--- config.mk ---
export PLATFORM = asap7
export DESIGN_NAME = coco_bus_phase
export DESIGN_NICKNAME = d
export VERILOG_FILES = /design/src/rtl/coco_bus_phase_pkg.sv /design/src/rtl/coco_bus_phase_sync_edge.sv /design/src/rtl/coco_bus_phase.sv
export SDC_FILE = /design/constraint.sdc
export NUM_CORES = 1
export LEC_CHECK = 0
export BUFFER_PORTS_ARGS = -buffer_cell BUFx4_ASAP7_75t_R
export CORE_MARGIN = 3
export CORE_UTILIZATION = 50
export CORNER = WC
export DETAILED_ROUTE_END_ITERATION = 8
export PLACE_DENSITY_LB_ADDON = 0.25
export SLEW_MARGIN = 20
export SYNTH_ARGS = -nofsm -noshare
export SYNTH_HDL_FRONTEND = slang
export SYNTH_SLANG_ARGS = --single-unit
--- constraint.sdc ---
# times in ps, capacitances in fF
create_clock -name clock -period 1170 [get_ports clock]
set_clock_uncertainty 10 [all_clocks]
set_input_delay 58.5 -clock clock [delete_from_list [all_inputs] [get_ports clock]]
set_output_delay 58.5 -clock clock [all_outputs]
set_load 3 [all_outputs]
--- src/rtl/coco_bus_phase_pkg.sv ---
// Shared definitions for the CoCo bus front end and the DMA/register engine.
package coco_bus_phase_pkg;

  // Bus phase encodings, named after which of E/Q is high.
  typedef enum logic [1:0] {
    IDLE_LO = 2'd0,
    Q_HI    = 2'd1,
    EQ_HI   = 2'd2,
    E_HI    = 2'd3
  } phase_t;

  localparam logic [11:0] BASE_ADDR_DEF = 12'hFF6;

  // Register indices inside the FF6x window, shared with the DMA engine.
  localparam logic [3:0] REG_CTRL   = 4'h0;
  localparam logic [3:0] REG_STATUS = 4'h1;
  localparam logic [3:0] REG_SRC_HI = 4'h2;
  localparam logic [3:0] REG_SRC_LO = 4'h3;
  localparam logic [3:0] REG_DST_HI = 4'h4;
  localparam logic [3:0] REG_DST_LO = 4'h5;
  localparam logic [3:0] REG_LEN_HI = 4'h6;
  localparam logic [3:0] REG_LEN_LO = 4'h7;
  localparam logic [3:0] REG_MODE   = 4'h8;
  localparam logic [3:0] REG_DATA   = 4'h9;
  localparam logic [3:0] REG_IRQ    = 4'hA;

  // Phase that a synchronised {e,q} pair encodes.
  function automatic phase_t pair2phase(input logic [1:0] eq);
    case (eq)
      2'b00:   return IDLE_LO;
      2'b01:   return Q_HI;
      2'b11:   return EQ_HI;
      default: return E_HI;
    endcase
  endfunction

  // Legal successor in the quadrature sequence.
  function automatic phase_t phase_succ(input phase_t p);
    case (p)
      IDLE_LO: return Q_HI;
      Q_HI:    return EQ_HI;
      EQ_HI:   return E_HI;
      default: return IDLE_LO;
    endcase
  endfunction

endpackage

--- src/rtl/coco_bus_phase_sync_edge.sv ---
// N-stage synchroniser with registered one-clock rise/fall strobes.
module coco_bus_phase_sync_edge #(
  parameter int STAGES = 2
) (
  input  logic i_clock,
  input  logic i_rst_n,
  input  logic i_d,
  output logic o_first,
  output logic o_q,
  output logic o_rise,
  output logic o_fall
);

  logic [STAGES-1:0] r_sync;
  logic              r_dly;
  logic              r_rise;
  logic              r_fall;

  // Shift the pin through the chain; strobes compare last stage with a delay flop.
  always_ff @(posedge i_clock or negedge i_rst_n) begin
    if (!i_rst_n) begin
      r_sync <= '0;
      r_dly  <= 1'b0;
      r_rise <= 1'b0;
      r_fall <= 1'b0;
    end else begin
      r_sync <= {r_sync[STAGES-2:0], i_d};
      r_dly  <= r_sync[STAGES-1];
      r_rise <= r_sync[STAGES-1] & ~r_dly;
      r_fall <= ~r_sync[STAGES-1] & r_dly;
    end
  end

  assign o_first = r_sync[0];
  assign o_q     = r_sync[STAGES-1];
  assign o_rise  = r_rise;
  assign o_fall  = r_fall;

endmodule

--- src/rtl/coco_bus_phase.sv ---
// CoCo cartridge bus front end: E/Q sync, phase tracking, FF6x write capture,
// E period measurement and stall / sequence-error detection.
module coco_bus_phase
  import coco_bus_phase_pkg::*;
#(
  parameter logic [11:0] BASE_ADDR   = BASE_ADDR_DEF,
  parameter int          SYNC_STAGES = 2,
  parameter int          FAST_THRESH = 12,
  parameter int          TIMEOUT     = 255,
  parameter int          CNT_W       = 8
) (
  input  logic             clock,
  input  logic             _reset_cpu,
  input  logic             e_cpu,
  input  logic             q_cpu,
  input  logic             r_w_cpu,
  input  logic [15:0]      address_cpu,
  input  logic [7:0]       data_cpu,
  output logic             e_qual,
  output logic             q_qual,
  output logic             e_rise,
  output logic             e_fall,
  output logic             q_rise,
  output logic             q_fall,
  output logic [1:0]       phase,
  output logic             reg_wr,
  output logic             reg_rd,
  output logic [3:0]       reg_addr,
  output logic [7:0]       reg_wdata,
  output logic             fast_mode,
  output logic [CNT_W-1:0] period,
  output logic             stall,
  output logic             seq_err
);

  localparam int                FILL_W = $clog2(SYNC_STAGES + 2);
  localparam logic [FILL_W-1:0] FILL_N = FILL_W'(SYNC_STAGES + 1);

  logic w_e_first, w_q_first_unused;

  coco_bus_phase_sync_edge #(.STAGES(SYNC_STAGES)) u_sync_e (
    .i_clock(clock), .i_rst_n(_reset_cpu), .i_d(e_cpu),
    .o_first(w_e_first), .o_q(e_qual), .o_rise(e_rise), .o_fall(e_fall)
  );

  coco_bus_phase_sync_edge #(.STAGES(SYNC_STAGES)) u_sync_q (
    .i_clock(clock), .i_rst_n(_reset_cpu), .i_d(q_cpu),
    .o_first(w_q_first_unused), .o_q(q_qual), .o_rise(q_rise), .o_fall(q_fall)
  );

  // ---------------- phase FSM ----------------
  phase_t r_phase, w_phase_nxt, w_tgt;
  logic   r_seq_err, w_seq_err_nxt;
  logic   r_cyc_ok, w_cyc_ok_nxt;
  logic   w_err_evt, r_err_evt;

  // State register; r_err_evt realigns the error event with the edge strobes.
  always_ff @(posedge clock or negedge _reset_cpu) begin
    if (!_reset_cpu) begin
      r_phase   <= IDLE_LO;
      r_seq_err <= 1'b0;
      r_cyc_ok  <= 1'b0;
      r_err_evt <= 1'b0;
    end else begin
      r_phase   <= w_phase_nxt;
      r_seq_err <= w_seq_err_nxt;
      r_cyc_ok  <= w_cyc_ok_nxt;
      r_err_evt <= w_err_evt;
    end
  end

  // Follow the pair; illegal moves resync to the pair and flag an error.
  // r_cyc_ok marks a cycle that started legally from IDLE_LO.
  always_comb begin
    w_tgt         = pair2phase({e_qual, q_qual});
    w_phase_nxt   = r_phase;
    w_seq_err_nxt = r_seq_err;
    w_cyc_ok_nxt  = r_cyc_ok;
    w_err_evt     = 1'b0;
    if (w_tgt != r_phase) begin
      w_phase_nxt = w_tgt;
      if (w_tgt == phase_succ(r_phase)) begin
        if (r_phase == IDLE_LO) begin
          w_cyc_ok_nxt = 1'b1;
        end else if (r_phase == E_HI) begin
          w_cyc_ok_nxt = 1'b0;
          if (r_cyc_ok) w_seq_err_nxt = 1'b0;
        end
      end else begin
        w_err_evt     = 1'b1;
        w_seq_err_nxt = 1'b1;
        w_cyc_ok_nxt  = 1'b0;
      end
    end
  end

  assign phase   = r_phase;
  assign seq_err = r_seq_err;

  // ---------------- write capture ----------------
  logic [15:0]       r_smp_addr, r_sh_addr;
  logic [7:0]        r_smp_data, r_sh_data;
  logic              r_smp_rw, r_sh_rw;
  logic [FILL_W-1:0] r_fill;
  logic              r_low_ok, r_armed, r_err_hi;
  logic              r_reg_wr;
  logic [3:0]        r_reg_addr;
  logic [7:0]        r_reg_wdata;
  logic              w_wr_ok;

  // Bus is sampled on the same edge as E's first stage, so the shadow only
  // takes values that were seen together with E high.
  always_ff @(posedge clock or negedge _reset_cpu) begin
    if (!_reset_cpu) begin
      r_smp_addr <= '0;
      r_smp_data <= '0;
      r_smp_rw   <= 1'b0;
      r_sh_addr  <= '0;
      r_sh_data  <= '0;
      r_sh_rw    <= 1'b0;
    end else begin
      r_smp_addr <= address_cpu;
      r_smp_data <= data_cpu;
      r_smp_rw   <= r_w_cpu;
      if (w_e_first) begin
        r_sh_addr <= r_smp_addr;
        r_sh_data <= r_smp_data;
        r_sh_rw   <= r_smp_rw;
      end
    end
  end

  assign w_wr_ok = r_armed & ~r_sh_rw & (r_sh_addr[15:4] == BASE_ADDR)
                 & ~(r_err_hi | r_err_evt);

  // Arm only on an E rise preceded by a genuine low after the sync chain has
  // refilled, so a reset in mid E-high cannot produce a write.
  always_ff @(posedge clock or negedge _reset_cpu) begin
    if (!_reset_cpu) begin
      r_fill      <= '0;
      r_low_ok    <= 1'b0;
      r_armed     <= 1'b0;
      r_err_hi    <= 1'b0;
      r_reg_wr    <= 1'b0;
      r_reg_addr  <= '0;
      r_reg_wdata <= '0;
    end else begin
      if (r_fill != FILL_N) r_fill <= r_fill + 1'b1;
      else if (!e_qual)     r_low_ok <= 1'b1;
      if (r_err_evt)   r_err_hi <= 1'b1;
      else if (e_rise) r_err_hi <= 1'b0;
      if (e_fall)                  r_armed <= 1'b0;
      else if (e_rise && r_low_ok) r_armed <= 1'b1;
      r_reg_wr <= e_fall & w_wr_ok;
      if (e_fall && w_wr_ok) begin
        r_reg_addr  <= r_sh_addr[3:0];
        r_reg_wdata <= r_sh_data;
      end
    end
  end

  assign reg_wr    = r_reg_wr;
  assign reg_addr  = r_reg_addr;
  assign reg_wdata = r_reg_wdata;
  assign reg_rd    = e_qual & r_w_cpu & (address_cpu[15:4] == BASE_ADDR);

  // ---------------- period / stall ----------------
  logic [CNT_W-1:0] r_pcnt, r_scnt, r_period;
  logic             r_seen_rise, r_fast;

  // Period counter restarts on each E rise; first rise after reset only restarts.
  always_ff @(posedge clock or negedge _reset_cpu) begin
    if (!_reset_cpu) begin
      r_pcnt      <= '0;
      r_period    <= '0;
      r_fast      <= 1'b0;
      r_seen_rise <= 1'b0;
    end else if (e_rise) begin
      r_pcnt      <= CNT_W'(1);
      r_seen_rise <= 1'b1;
      if (r_seen_rise) begin
        r_period <= r_pcnt;
        r_fast   <= (r_pcnt < CNT_W'(FAST_THRESH));
      end
    end else if (r_pcnt != '1) begin
      r_pcnt <= r_pcnt + CNT_W'(1);
    end
  end

  // Stall counter clears on any E edge and saturates otherwise.
  always_ff @(posedge clock or negedge _reset_cpu) begin
    if (!_reset_cpu)            r_scnt <= '0;
    else if (e_rise || e_fall)  r_scnt <= '0;
    else if (r_scnt != '1)      r_scnt <= r_scnt + CNT_W'(1);
  end

  assign period    = r_period;
  assign fast_mode = r_fast;
  assign stall     = (r_scnt >= CNT_W'(TIMEOUT));

endmodule

==> results.md, run 1 <==
- Sink Count: 109
- Yosys warnings: 1
- CTS tree: built
- Power per Cell Area: 1780 nW/um2
- Period minus WS final: 478 ps
- Critical Path AT: 410 ps
- Grt ovf: 0
- Post-synthesis cell area: 63.9 um2
- ANT cells: 0
- Die Span Y: 17.3 um
- Largest net degree at the start of global routing: 73
- Filler-free cell count of the finished design: 688
- CP max stage delay: 131 ps
- Status: completed
- CTS Buf Count: 9
- Core ar.: 121 um2
- Startpoint Class: register
- Max Freq: 2.09 GHz
- Top Ports: 62
- RSZ-0062 raised after global routing: false
- Routability Congestion: 0.521
- Hold Violations, Final: 0
- Die footprint: 299 um2
- DP Area: 75.8 um2
- ANT nets after route: 0
- GRT Total Usage: 4.77%
- Clock root cell: BUFx4
- Commonest cells after routing, fill and taps aside: 109 x DFFASRHQNx1, 109 x TIEHIx1, 75 x BUFx2, 70 x BUFx4, 46 x INVx1
- DR WL M4: 141 um
- Clk slew on worst S/H paths: 46 ps
- Reg2reg setup slack: 712 ps
- HP Class: in2reg
- Seq cells post-synth: 109
- Wire per inst: 1.70 um
- Post-CTS Hold Buffers: 54
- Share of cells above drive strength 1: 37.8%
- Area delta synth->final: 31.8%
- WP data required: 1102 ps
- Slowest CP cell: DFFASRHQNx1
- DP HPWL: 811 um
- Worst-Margin Slew: 233 ps
- Clock insertion delay at the later pin of the skew report: 100 ps
- Initial Util: 52.7%
- Power Total: 150 uW
- Number of instances in the placed design: 596
- Peak supply drop: 1.85 mV
- Worst Reg-to-Reg Cells: 4
- RR Endpoint: reg_wdata[4]$_DFFE_PN0P_
- Nets@finish: 633
- Hold Crit Start: address_cpu[7]
- Final Cycle Share: 40.9%
- Post-synthesis sequential area ratio: 64.7%
- Hold endpoint: r_smp_addr[7]$_DFF_PN0_
- Crit path max-delay family: flip-flops
- Worst r2r src: u_sync_e.o_fall$_DFF_PN0_
- Die X-Extent: 17.3 um
- Post-route design area: 84.2 um2
- Starting DRT DRC Count: 123
- Hold Slack: 8.30 ps
- Syn Area/Cell: 0.176 um2
- Post-synthesis cell type count: 26
- Drt pass-1 iters: 3
- CP Capture Type: output pin
- IO buf count: 61
- Vias per Instance: 5.86
- Fillers: 583
- Global-route wire length before repair: 1.85 mm
- H-tree Lvls: 3
- DRC: 0
- Row cnt: 40
- Hold path cells: 3
- Final TNS setup: 0 ps
- Vias in the first global route: 3,756
- # resized after CTS: 0
- Final setup viols: 0
- CP max FO: 7
- WL M3: 620 um
- Worst rel slew slack: 27.0%
- Clock Path Buffers: 2
- Crit path buf inv count: 2
- Critical-path cell list: INVx1 -> AND4x1 -> BUFx4
- Routed WL: 1.17 mm
- Wl on M2: 376 um
- Postcts setup bufs: 0
- Static Leak: 0.798 uW
- Fin. max-slew vios: 0
- Vias: 4,034
- Cells after Synth: 364
- Max Cap Viol: 0
- CP Class: reg2out
where the power goes:
group          total, uW  internal (uW)  switching (uW)
logic               29.5           15.3            13.7
clock network       41.8           13.9            27.8
registers           78.3           73.2            4.88
total                150            102            46.4
worst min-delay path, cell delays in order:
cell and delay, ps:
BUFx2 23, BUFx4 38, BUFx2 29
per-layer routing:
metal / GRT usage (%) / share of wire (%) / up-vias
M1: - / - / 1542
M2: 8.69 / 32 / 2263
M3: 10.2 / 53 / 188
M4: 3.21 / 12 / 41
M5: 1.22 / 2.7 / 0
M6: 0 / 0 / 0
M7: 0 / 0 / -
registers in the layout, indices dropped and copies added, names as in the netlist, 2 cells and up:
name             cells
reg_addr             4
r_fill               2
reg_wdata            8
r_scnt               8
r_smp_addr          16
r_sh_data            8
u_sync_q.r_sync      2
r_pcnt               8
phase                2
r_smp_data           8
r_sh_addr           16
u_sync_e.r_sync      2
period               8
Yosys cell counts:
master       number  area [um2]
DFFASRHQNx1     109        41.3
INVx1            47        2.06
AOI21x1          37        4.32
OA21x2           31        3.16
AND2x2           28        2.45
NAND2x1          23        2.01
BUFx2            17        1.24
NOR2x1           15        1.31
OR3x1            11       0.962
AO21x1            7       0.612
OA211x2           6       0.700
OR4x1             6       0.612
AND3x1            4       0.350
AND4x1            4       0.408
OAI21x1           4       0.467
BUFx6f            2       0.292
OR2x2             2       0.175
OR5x2             2       0.262
XNOR2x2           2       0.321
AND5x1            1       0.117
AOI211x1          1       0.175
OA22x2            1       0.146
OR4x2             1       0.117
OR5x1             1       0.117
TIEHIx1           1      0.0437
XOR2x2            1       0.160
kinds of logic (layout without fill, tap and decap cells):
group	after synthesis	count (layout)	share of synthesized area, %
flops	109	109	64.7
simple gates	98	98	13.9
compound gates	87	87	15.0
buf+inv	66	202	5.61
xor+xnor	3	3	0.753
other cells	1	109	0.0684
stage by stage:
| stage | utilization, % | worst slack, ps |
|---|---|---|
| 5_1_grt | 69.4 | 670 |
| 4_1_cts | 67.3 | 690 |
| 3_3_place_gp | 62.5 | 727 |
| 3_5_place_dp | 62.5 | 720 |
| 2_1_floorplan | - | 771 |
| 6_report | 69.4 | 692 |
area by class of cell:
cell class                 count  area, um2  share of cell area (%)
inverter                      47       2.07                    2.46
clock inverter                 4      0.802                   0.952
multi-input combinational    188       19.0                    22.5
tap                           80       2.33                    2.77
clock buffer                  11       1.06                    1.26
timing repair buffer         140       12.9                    15.3
tie                          109       4.77                    5.66
sequential                   109       41.3                    49.1
worst max-delay path by stage:
stage | to | from | cells after the start | slack, ps
CTS | reg_rd | u_sync_e.r_sync[1]$_DFF_PN0_ | 3 | 690
detailed placement | reg_wdata[0]$_DFFE_PN0P_ | u_sync_e.o_fall$_DFF_PN0_ | 4 | 720
global route | reg_rd | u_sync_e.r_sync[1]$_DFF_PN0_ | 3 | 670
floorplan | r_pcnt[2]$_DFFE_PN0P_ | r_pcnt[4]$_DFFE_PN0P_ | 6 | 771
finish | reg_rd | u_sync_e.r_sync[1]$_DFF_PN0_ | 3 | 692
global placement | reg_addr[0]$_DFFE_PN0P_ | u_sync_e.o_fall$_DFF_PN0_ | 4 | 727
Power figures use the tool's default switching activity.
==> inputs of run 2 (changes only) <==
- clock period: 1170 -> 430 ps (I/O delays scaled with it)
==> run 2 against run 1 <==
Net effect:
- register-to-register slack got worse by 690 ps
- total power rose to 2.8 times the previous value
- hold slack improved by 6.2 ps
==> results.md, run 2 (synthesis results as in run 1) <==
- Status: completed (unchanged)
- Post-route design area: 87.1 um2 (was 84.2 um2)
- DP HPWL: 871 um (was 811 um)
- Final Cycle Share: 96.0%
- Multi-input logic area: 19.0 um2 (unchanged)
- Sequential Area: 41.3 um2 (unchanged)
- Area delta synth->final: 36.4% (was 31.8%)
- Max Cap Viol: 0 (unchanged)
- CP Capture Type: register (was output pin)
- CP startpoint: r_sh_addr[10]$_DFFE_PN0P_ (was u_sync_e.r_sync[1]$_DFF_PN0_)
- Commonest cells after routing, fill and taps aside: 125 x BUFx2, 109 x DFFASRHQNx1, 109 x TIEHIx1, 70 x BUFx4, 46 x INVx1 (was 109 x DFFASRHQNx1, 109 x TIEHIx1, 75 x BUFx2, 70 x BUFx4, 46 x INVx1)
- Period minus WS final: 413 ps
- Worst rel slew slack: 54.7% (was 27.0%)
- Drt pass-1 iters: 3 (unchanged)
- Nets@finish: 684 (was 633)
- Clock Path Buffers: 2 (unchanged)
- Grt ovf: 0 (unchanged)
- Crit path buf inv count: 1 (was 2)
- Share of cells above drive strength 1: 42.6% (was 37.8%)
- Global-route wire length before repair: 2.08 mm (was 1.85 mm)
- Grt M3 use: 11.6% (was 10.2%)
- Power per Cell Area: 4750 nW/um2 (was 1780 nW/um2)
- Fin. max-slew vios: 0 (unchanged)
- GRT Total Usage: 5.34% (was 4.77%)
- Top Ports: 62 (unchanged)
- CP max stage delay: 122 ps (was 131 ps)
- Busiest grt layer: M3 (unchanged)
- Die X-Extent: 17.3 um (unchanged)
- Core ar.: 121 um2 (unchanged)
- Final TNS setup: 0 ps (unchanged)
- Static Leak: 0.839 uW (was 0.798 uW)
- Clk slew on worst S/H paths: 45 ps (was 46 ps)
- Top flop regs: r_sh_addr: 16 flops, r_smp_addr: 16 flops (unchanged)
- CP Class: reg2reg (was reg2out)
- Sink Count: 109 (unchanged)
- Wire per inst: 1.72 um (was 1.70 um)
- Worst Reg-to-Reg Cells: 5 (was 4)
- Vias in the first global route: 4,231 (was 3,756)
- Critical Path AT: 495 ps (was 410 ps)
- RSZ-0062 raised after global routing: false (unchanged)
- Row cnt: 40 (unchanged)
- Routed WL: 1.27 mm (was 1.17 mm)
- Final setup viols: 0 (unchanged)
- Vias per Instance: 5.79 (was 5.86)
- DRC: 0 (unchanged)
- IO buf count: 61 (unchanged)
- Routing usage on M2: 9.77% (was 8.69%)
- Hold Violations, Final: 0 (unchanged)
- Crit. path cell count: 5 (was 3)
- H-tree Lvls: 3 (unchanged)
- Worst-Margin Slew: 145 ps (was 233 ps)
- Crit path max-delay family: simple AND/OR/NAND/NOR gates (was flip-flops)
- Clock insertion delay at the later pin of the skew report: 98 ps (was 100 ps)
- ANT nets after route: 0 (unchanged)
- Initial Util: 52.7% (unchanged)
- Die Span Y: 17.3 um (unchanged)
- Worst r2r src: r_sh_addr[10]$_DFFE_PN0P_ (was u_sync_e.o_fall$_DFF_PN0_)
- RR Endpoint: reg_wdata[7]$_DFFE_PN0P_ (was reg_wdata[4]$_DFFE_PN0P_)
- Largest net degree at the start of global routing: 49 (was 73)
- Die footprint: 299 um2 (unchanged)
- CTS tree: built (unchanged)
- Slowest CP cell: OR5x2 (was DFFASRHQNx1)
- Reg2reg setup slack: 17 ps (was 712 ps)
- Vias: 4,271 (was 4,034)
- Peak supply drop: 5.47 mV (was 1.85 mV)
- Startpoint Class: register (unchanged)
- ANT cells: 0 (unchanged)
- HP Class: in2async (was in2reg)
- CP max FO: 13 (was 7)
- Max Freq: 2.42 GHz
- Starting DRT DRC Count: 122 (was 123)
- WP data required: 512 ps (was 1102 ps)
- Fillers: 575 (was 583)
- CTS Buf Count: 9 (unchanged)
- M4 Track Usage GR: 3.21% (unchanged)
- Routability Congestion: 0.528 (was 0.521)
- Critical-path cell list: OR4x1 -> OR5x2 -> NOR2x1 -> BUFx6f -> AOI21x1 (was INVx1 -> AND4x1 -> BUFx4)
- Clock root cell: BUFx4 (unchanged)
- DP Area: 77.2 um2 (was 75.8 um2)
- Most common cell after layout, fill and taps aside: BUFx2
[run 2: cell count changes in the layout (fill, tap and decap cells not counted), moves of 2 or more]
cell          change
BUFx5             +3
BUFx2            +50
CKINVDCx5p33      -2
BUFx10            -2
[run 2: routing by layer]
| layer | up-vias | wire (um) |
|---|---|---|
| M5 | 0 | 43 |
| M7 | - | 0 |
| M4 | 39 | 155 |
| M2 | 2352 | 389 |
| M6 | 0 | 0 |
| M3 | 237 | 678 |
| M1 | 1643 | - |
[run 2: worst max-delay path by stage]
| stage | end |
|---|---|
| 6_report | reg_wdata[7]$_DFFE_PN0P_ |
| 5_1_grt | reg_wdata[7]$_DFFE_PN0P_ |
| 4_1_cts | stall |
| 3_5_place_dp | reg_addr[3]$_DFFE_PN0P_ |
| 3_3_place_gp | reg_addr[2]$_DFFE_PN0P_ |
| 2_1_floorplan | r_pcnt[2]$_DFFE_PN0P_ |
[run 2: cell type report]
cell class              count  area share [%]
well taps                  80            2.68
inverters                  47            2.38
clock inverters             4           0.719
tie cells                 109            5.47
multi-input cells         188            21.8
clock buffers              10            1.25
repair buffers            191            18.3
flip-flops and latches    109            47.4
[run 2: worst reg2reg max path, stage delays in order (launching register included)]
cell and delay (ps):
DFFASRHQNx1 102, OR4x1 67, OR5x2 122, NOR2x1 41
BUFx6f 46, AOI21x1 19
[run 2: per-stage QoR]
step	hold WS, ps	worst slack, ps	utilization (%)	power [uW]	instances
floorplan	-16.7	30.6	-	264	472
global placement	30.0	34.4	63.6	289	612
detailed placement	30.2	26.1	63.6	290	612
CTS	18.5	18.8	71.8	415	738
global route	13.6	5.65	71.8	428	738
finish	14.5	17.2	71.8	414	738
[run 2: what timing repair did]
| item | 4_1_cts | 5_1_grt |
|---|---|---|
| setup buffers | 0 | 0 |
| hold buffers | 112 | 0 |
| endpoints found under the hold margin | 75 | 0 |
[run 2: where the power goes]
part / internal (uW) / total [uW] / switching (uW)
clock: 40.8 / 116 / 75.1
combinational: 45.6 / 88.8 / 42.6
sequential: 199 / 209 / 10.0
total: 285 / 414 / 128
==> inputs of run 3 (changes only) <==
- CORE_MARGIN: 3 -> 1
==> run 3 against run 2 <==
Net effect:
- cell area grew 0.40%
- critical endpoint is now stall
- total power grew 3.2%
- largest power group unchanged
- die area shrank 41%
- cell count grew 0.68%
- maximum frequency grew 1.0%
- critical path depth shrank 2
- non-clock buffer count grew 1
- global-route usage grew 3.1 points
- clock-buffer cell count grew 2
==> results.md, run 3 (synthesis results as in run 1) <==
- Status: completed (unchanged)
- Vias in the first global route: 4,253 (was 4,231)
- Startpoint Class: register (unchanged)
- Clk slew on worst S/H paths: 44 ps (was 45 ps)
- Largest net degree at the start of global routing: 50 (was 49)
- Wire per inst: 1.54 um (was 1.72 um)
- Grt ovf: 0 (unchanged)
- Routed WL: 1.14 mm (was 1.27 mm)
- Final Cycle Share: 95.0% (was 96.0%)
- Global-route wire length before repair: 1.94 mm (was 2.08 mm)
- Static Leak: 0.851 uW (was 0.839 uW)
- DRC: 0 (unchanged)
- Die X-Extent: 13.3 um (was 17.3 um)
- Fin. max-slew vios: 0 (unchanged)
- Period minus WS final: 409 ps (was 413 ps)
- Area delta synth->final: 36.9% (was 36.4%)
- Core ar.: 124 um2 (was 121 um2)
- Sink Count: 109 (unchanged)
- CP startpoint: r_scnt[1]$_DFFE_PN0P_ (was r_sh_addr[10]$_DFFE_PN0P_)
- Worst rel slew slack: 63.7% (was 54.7%)
- Final TNS setup: 0 ps (unchanged)
- RSZ-0062 raised after global routing: false (unchanged)
- CP Capture Type: output pin (was register)
- Vias: 4,290 (was 4,271)
- Top Ports: 62 (unchanged)
- CP Class: reg2out (was reg2reg)
- Clock root cell: BUFx4 (unchanged)
- Final setup viols: 0 (unchanged)
- Die footprint: 177 um2 (was 299 um2)
- Clock insertion delay at the later pin of the skew report: 97 ps (was 98 ps)
- Routability Congestion: 0.527 (was 0.528)
- CP max FO: 6 (was 13)
- Net switching power: 127 uW (was 128 uW)
- Critical Path AT: 377 ps (was 495 ps)
- Multi-input logic area: 19.0 um2 (unchanged)
- Hold Violations, Final: 0 (unchanged)
- CTS Buf Count: 9 (unchanged)
- Setup slack after placement: 13.5 ps (was 26.1 ps)
- Nets@finish: 685 (was 684)
- Peak supply drop: 4.85 mV (was 5.47 mV)
- GRT Total Usage: 8.40% (was 5.34%)
- H-tree Lvls: 3 (unchanged)
- Drt pass-1 iters: 4 (was 3)
- Fillers: 572 (was 575)
- CTS tree: built (unchanged)
- HP Class: in2reg (was in2async)
- Power per Cell Area: 4880 nW/um2 (was 4750 nW/um2)
- Top flop regs: r_sh_addr: 16 flops, r_smp_addr: 16 flops (unchanged)
- Commonest cells after routing, fill and taps aside: 125 x BUFx2, 109 x DFFASRHQNx1, 109 x TIEHIx1, 70 x BUFx4, 46 x INVx1 (unchanged)
- Clock Path Buffers: 2 (unchanged)
- Hold Crit Start: address_cpu[13]
- Vias per Instance: 5.77 (was 5.79)
- Register share of total power: 49.0% (was 50.6%)
- Worst-Margin Slew: 116 ps (was 145 ps)
- WP data required: 399 ps (was 512 ps)
- Share of cells above drive strength 1: 42.8% (was 42.6%)
- ANT nets after route: 0 (unchanged)
- ANT cells: 0 (unchanged)
- IO buf count: 61 (unchanged)
- Row cnt: 41 (was 40)
- DP HPWL: 720 um (was 871 um)
- Max Cap Viol: 0 (unchanged)
- Sequential Area: 41.3 um2 (unchanged)
- Starting DRT DRC Count: 91 (was 122)
- Most common cell after layout, fill and taps aside: BUFx2 (unchanged)
- Initial Util: 51.4% (was 52.7%)
- Reg2reg setup slack: 23 ps (was 17 ps)
- Comb pwr share: 20.7% (was 21.4%)
- Final WS setup: 21.3 ps (was 17.2 ps)
- Die Span Y: 13.3 um (was 17.3 um)
- Sw frac: 29.8% (was 30.9%)
- Max Freq: 2.45 GHz (was 2.42 GHz)
- Power Total: 427 uW (was 414 uW)
- Pint: 299 uW (was 285 uW)
- Clk pwr share: 30.3% (was 28.0%)
- Worst r2r src: r_sh_addr[12]$_DFFE_PN0P_ (was r_sh_addr[10]$_DFFE_PN0P_)
-- run 3: changes by cell type in the layout (fill, tap and decap cells not counted), sizes merged --
cell / previous run / this run
BUF: 201 / 204
CKINVDC: 1 / 0
INV: 50 / 51
-- run 3: final timing paths --
path                                             endpoint  cells past startpoint
worst max-delay path                                stall                      3
worst min-delay path             r_smp_addr[13]$_DFF_PN0_                      4
worst max register to register    reg_addr[1]$_DFFE_PN0P_                      5
worst min register to register  r_sh_addr[10]$_DFFE_PN0P_                      1
max in group asynchronous           period[2]$_DFFE_PN0P_                      5
min in group asynchronous        r_smp_addr[15]$_DFF_PN0_                      5
-- run 3: stage by stage --
step                util, %  instance area, um2  std cells  hold WS [ps]
floorplan                 -                68.6        472         -16.7
global placement       62.2                77.3        615          30.0
detailed placement     62.2                77.3        615          30.1
CTS                    70.2                87.3        741         0.180
global route           70.4                87.5        743        0.0866
finish                 70.4                87.5        743          4.27
-- run 3: area by class of cell --
class                   count  share of cell area (%)
multi-input cells         188                    21.7
inverters                  47                    2.37
repair buffers            192                    18.5
clock buffers              12                    1.72
well taps                  82                    2.73
tie cells                 109                    5.45
clock inverters             4                   0.383
flip-flops and latches    109                    47.2
-- run 3: layer usage --
layer  up-vias  part of all wire [%]  global-route usage [%]  wire [um]
M7           -                     0                       0          0
M6           0                     0                       0          0
M5           0                   4.3                    3.27         49
M4          61                   7.4                    2.42         85
M3         202                    53                    17.7        605
M2        2380                    35                    18.0        401
M1        1647                     -                       -          -
-- run 3: power groups by stage --
stage               Clock, uW  Combinational, uW  Sequential, uW
finish                    130               88.5             209
global route              137               93.8             210
CTS                       130               87.7             209
detailed placement          0               74.5             215
global placement            0               73.8             215
floorplan                   0               47.8             216
-- run 3: repair_timing --
action                                  in CTS  in global routing
hold endpoints to repair                    76                  1
setup buffers                                0                  1
hold buffers                               110                  1
endpoints found under the setup margin       0                  9
-- run 3: critical path, cell delays in order (launching register included) --
cell and delay [ps]:
DFFASRHQNx1 122, OR4x1 93, NOR2x1 24, BUFx4 41
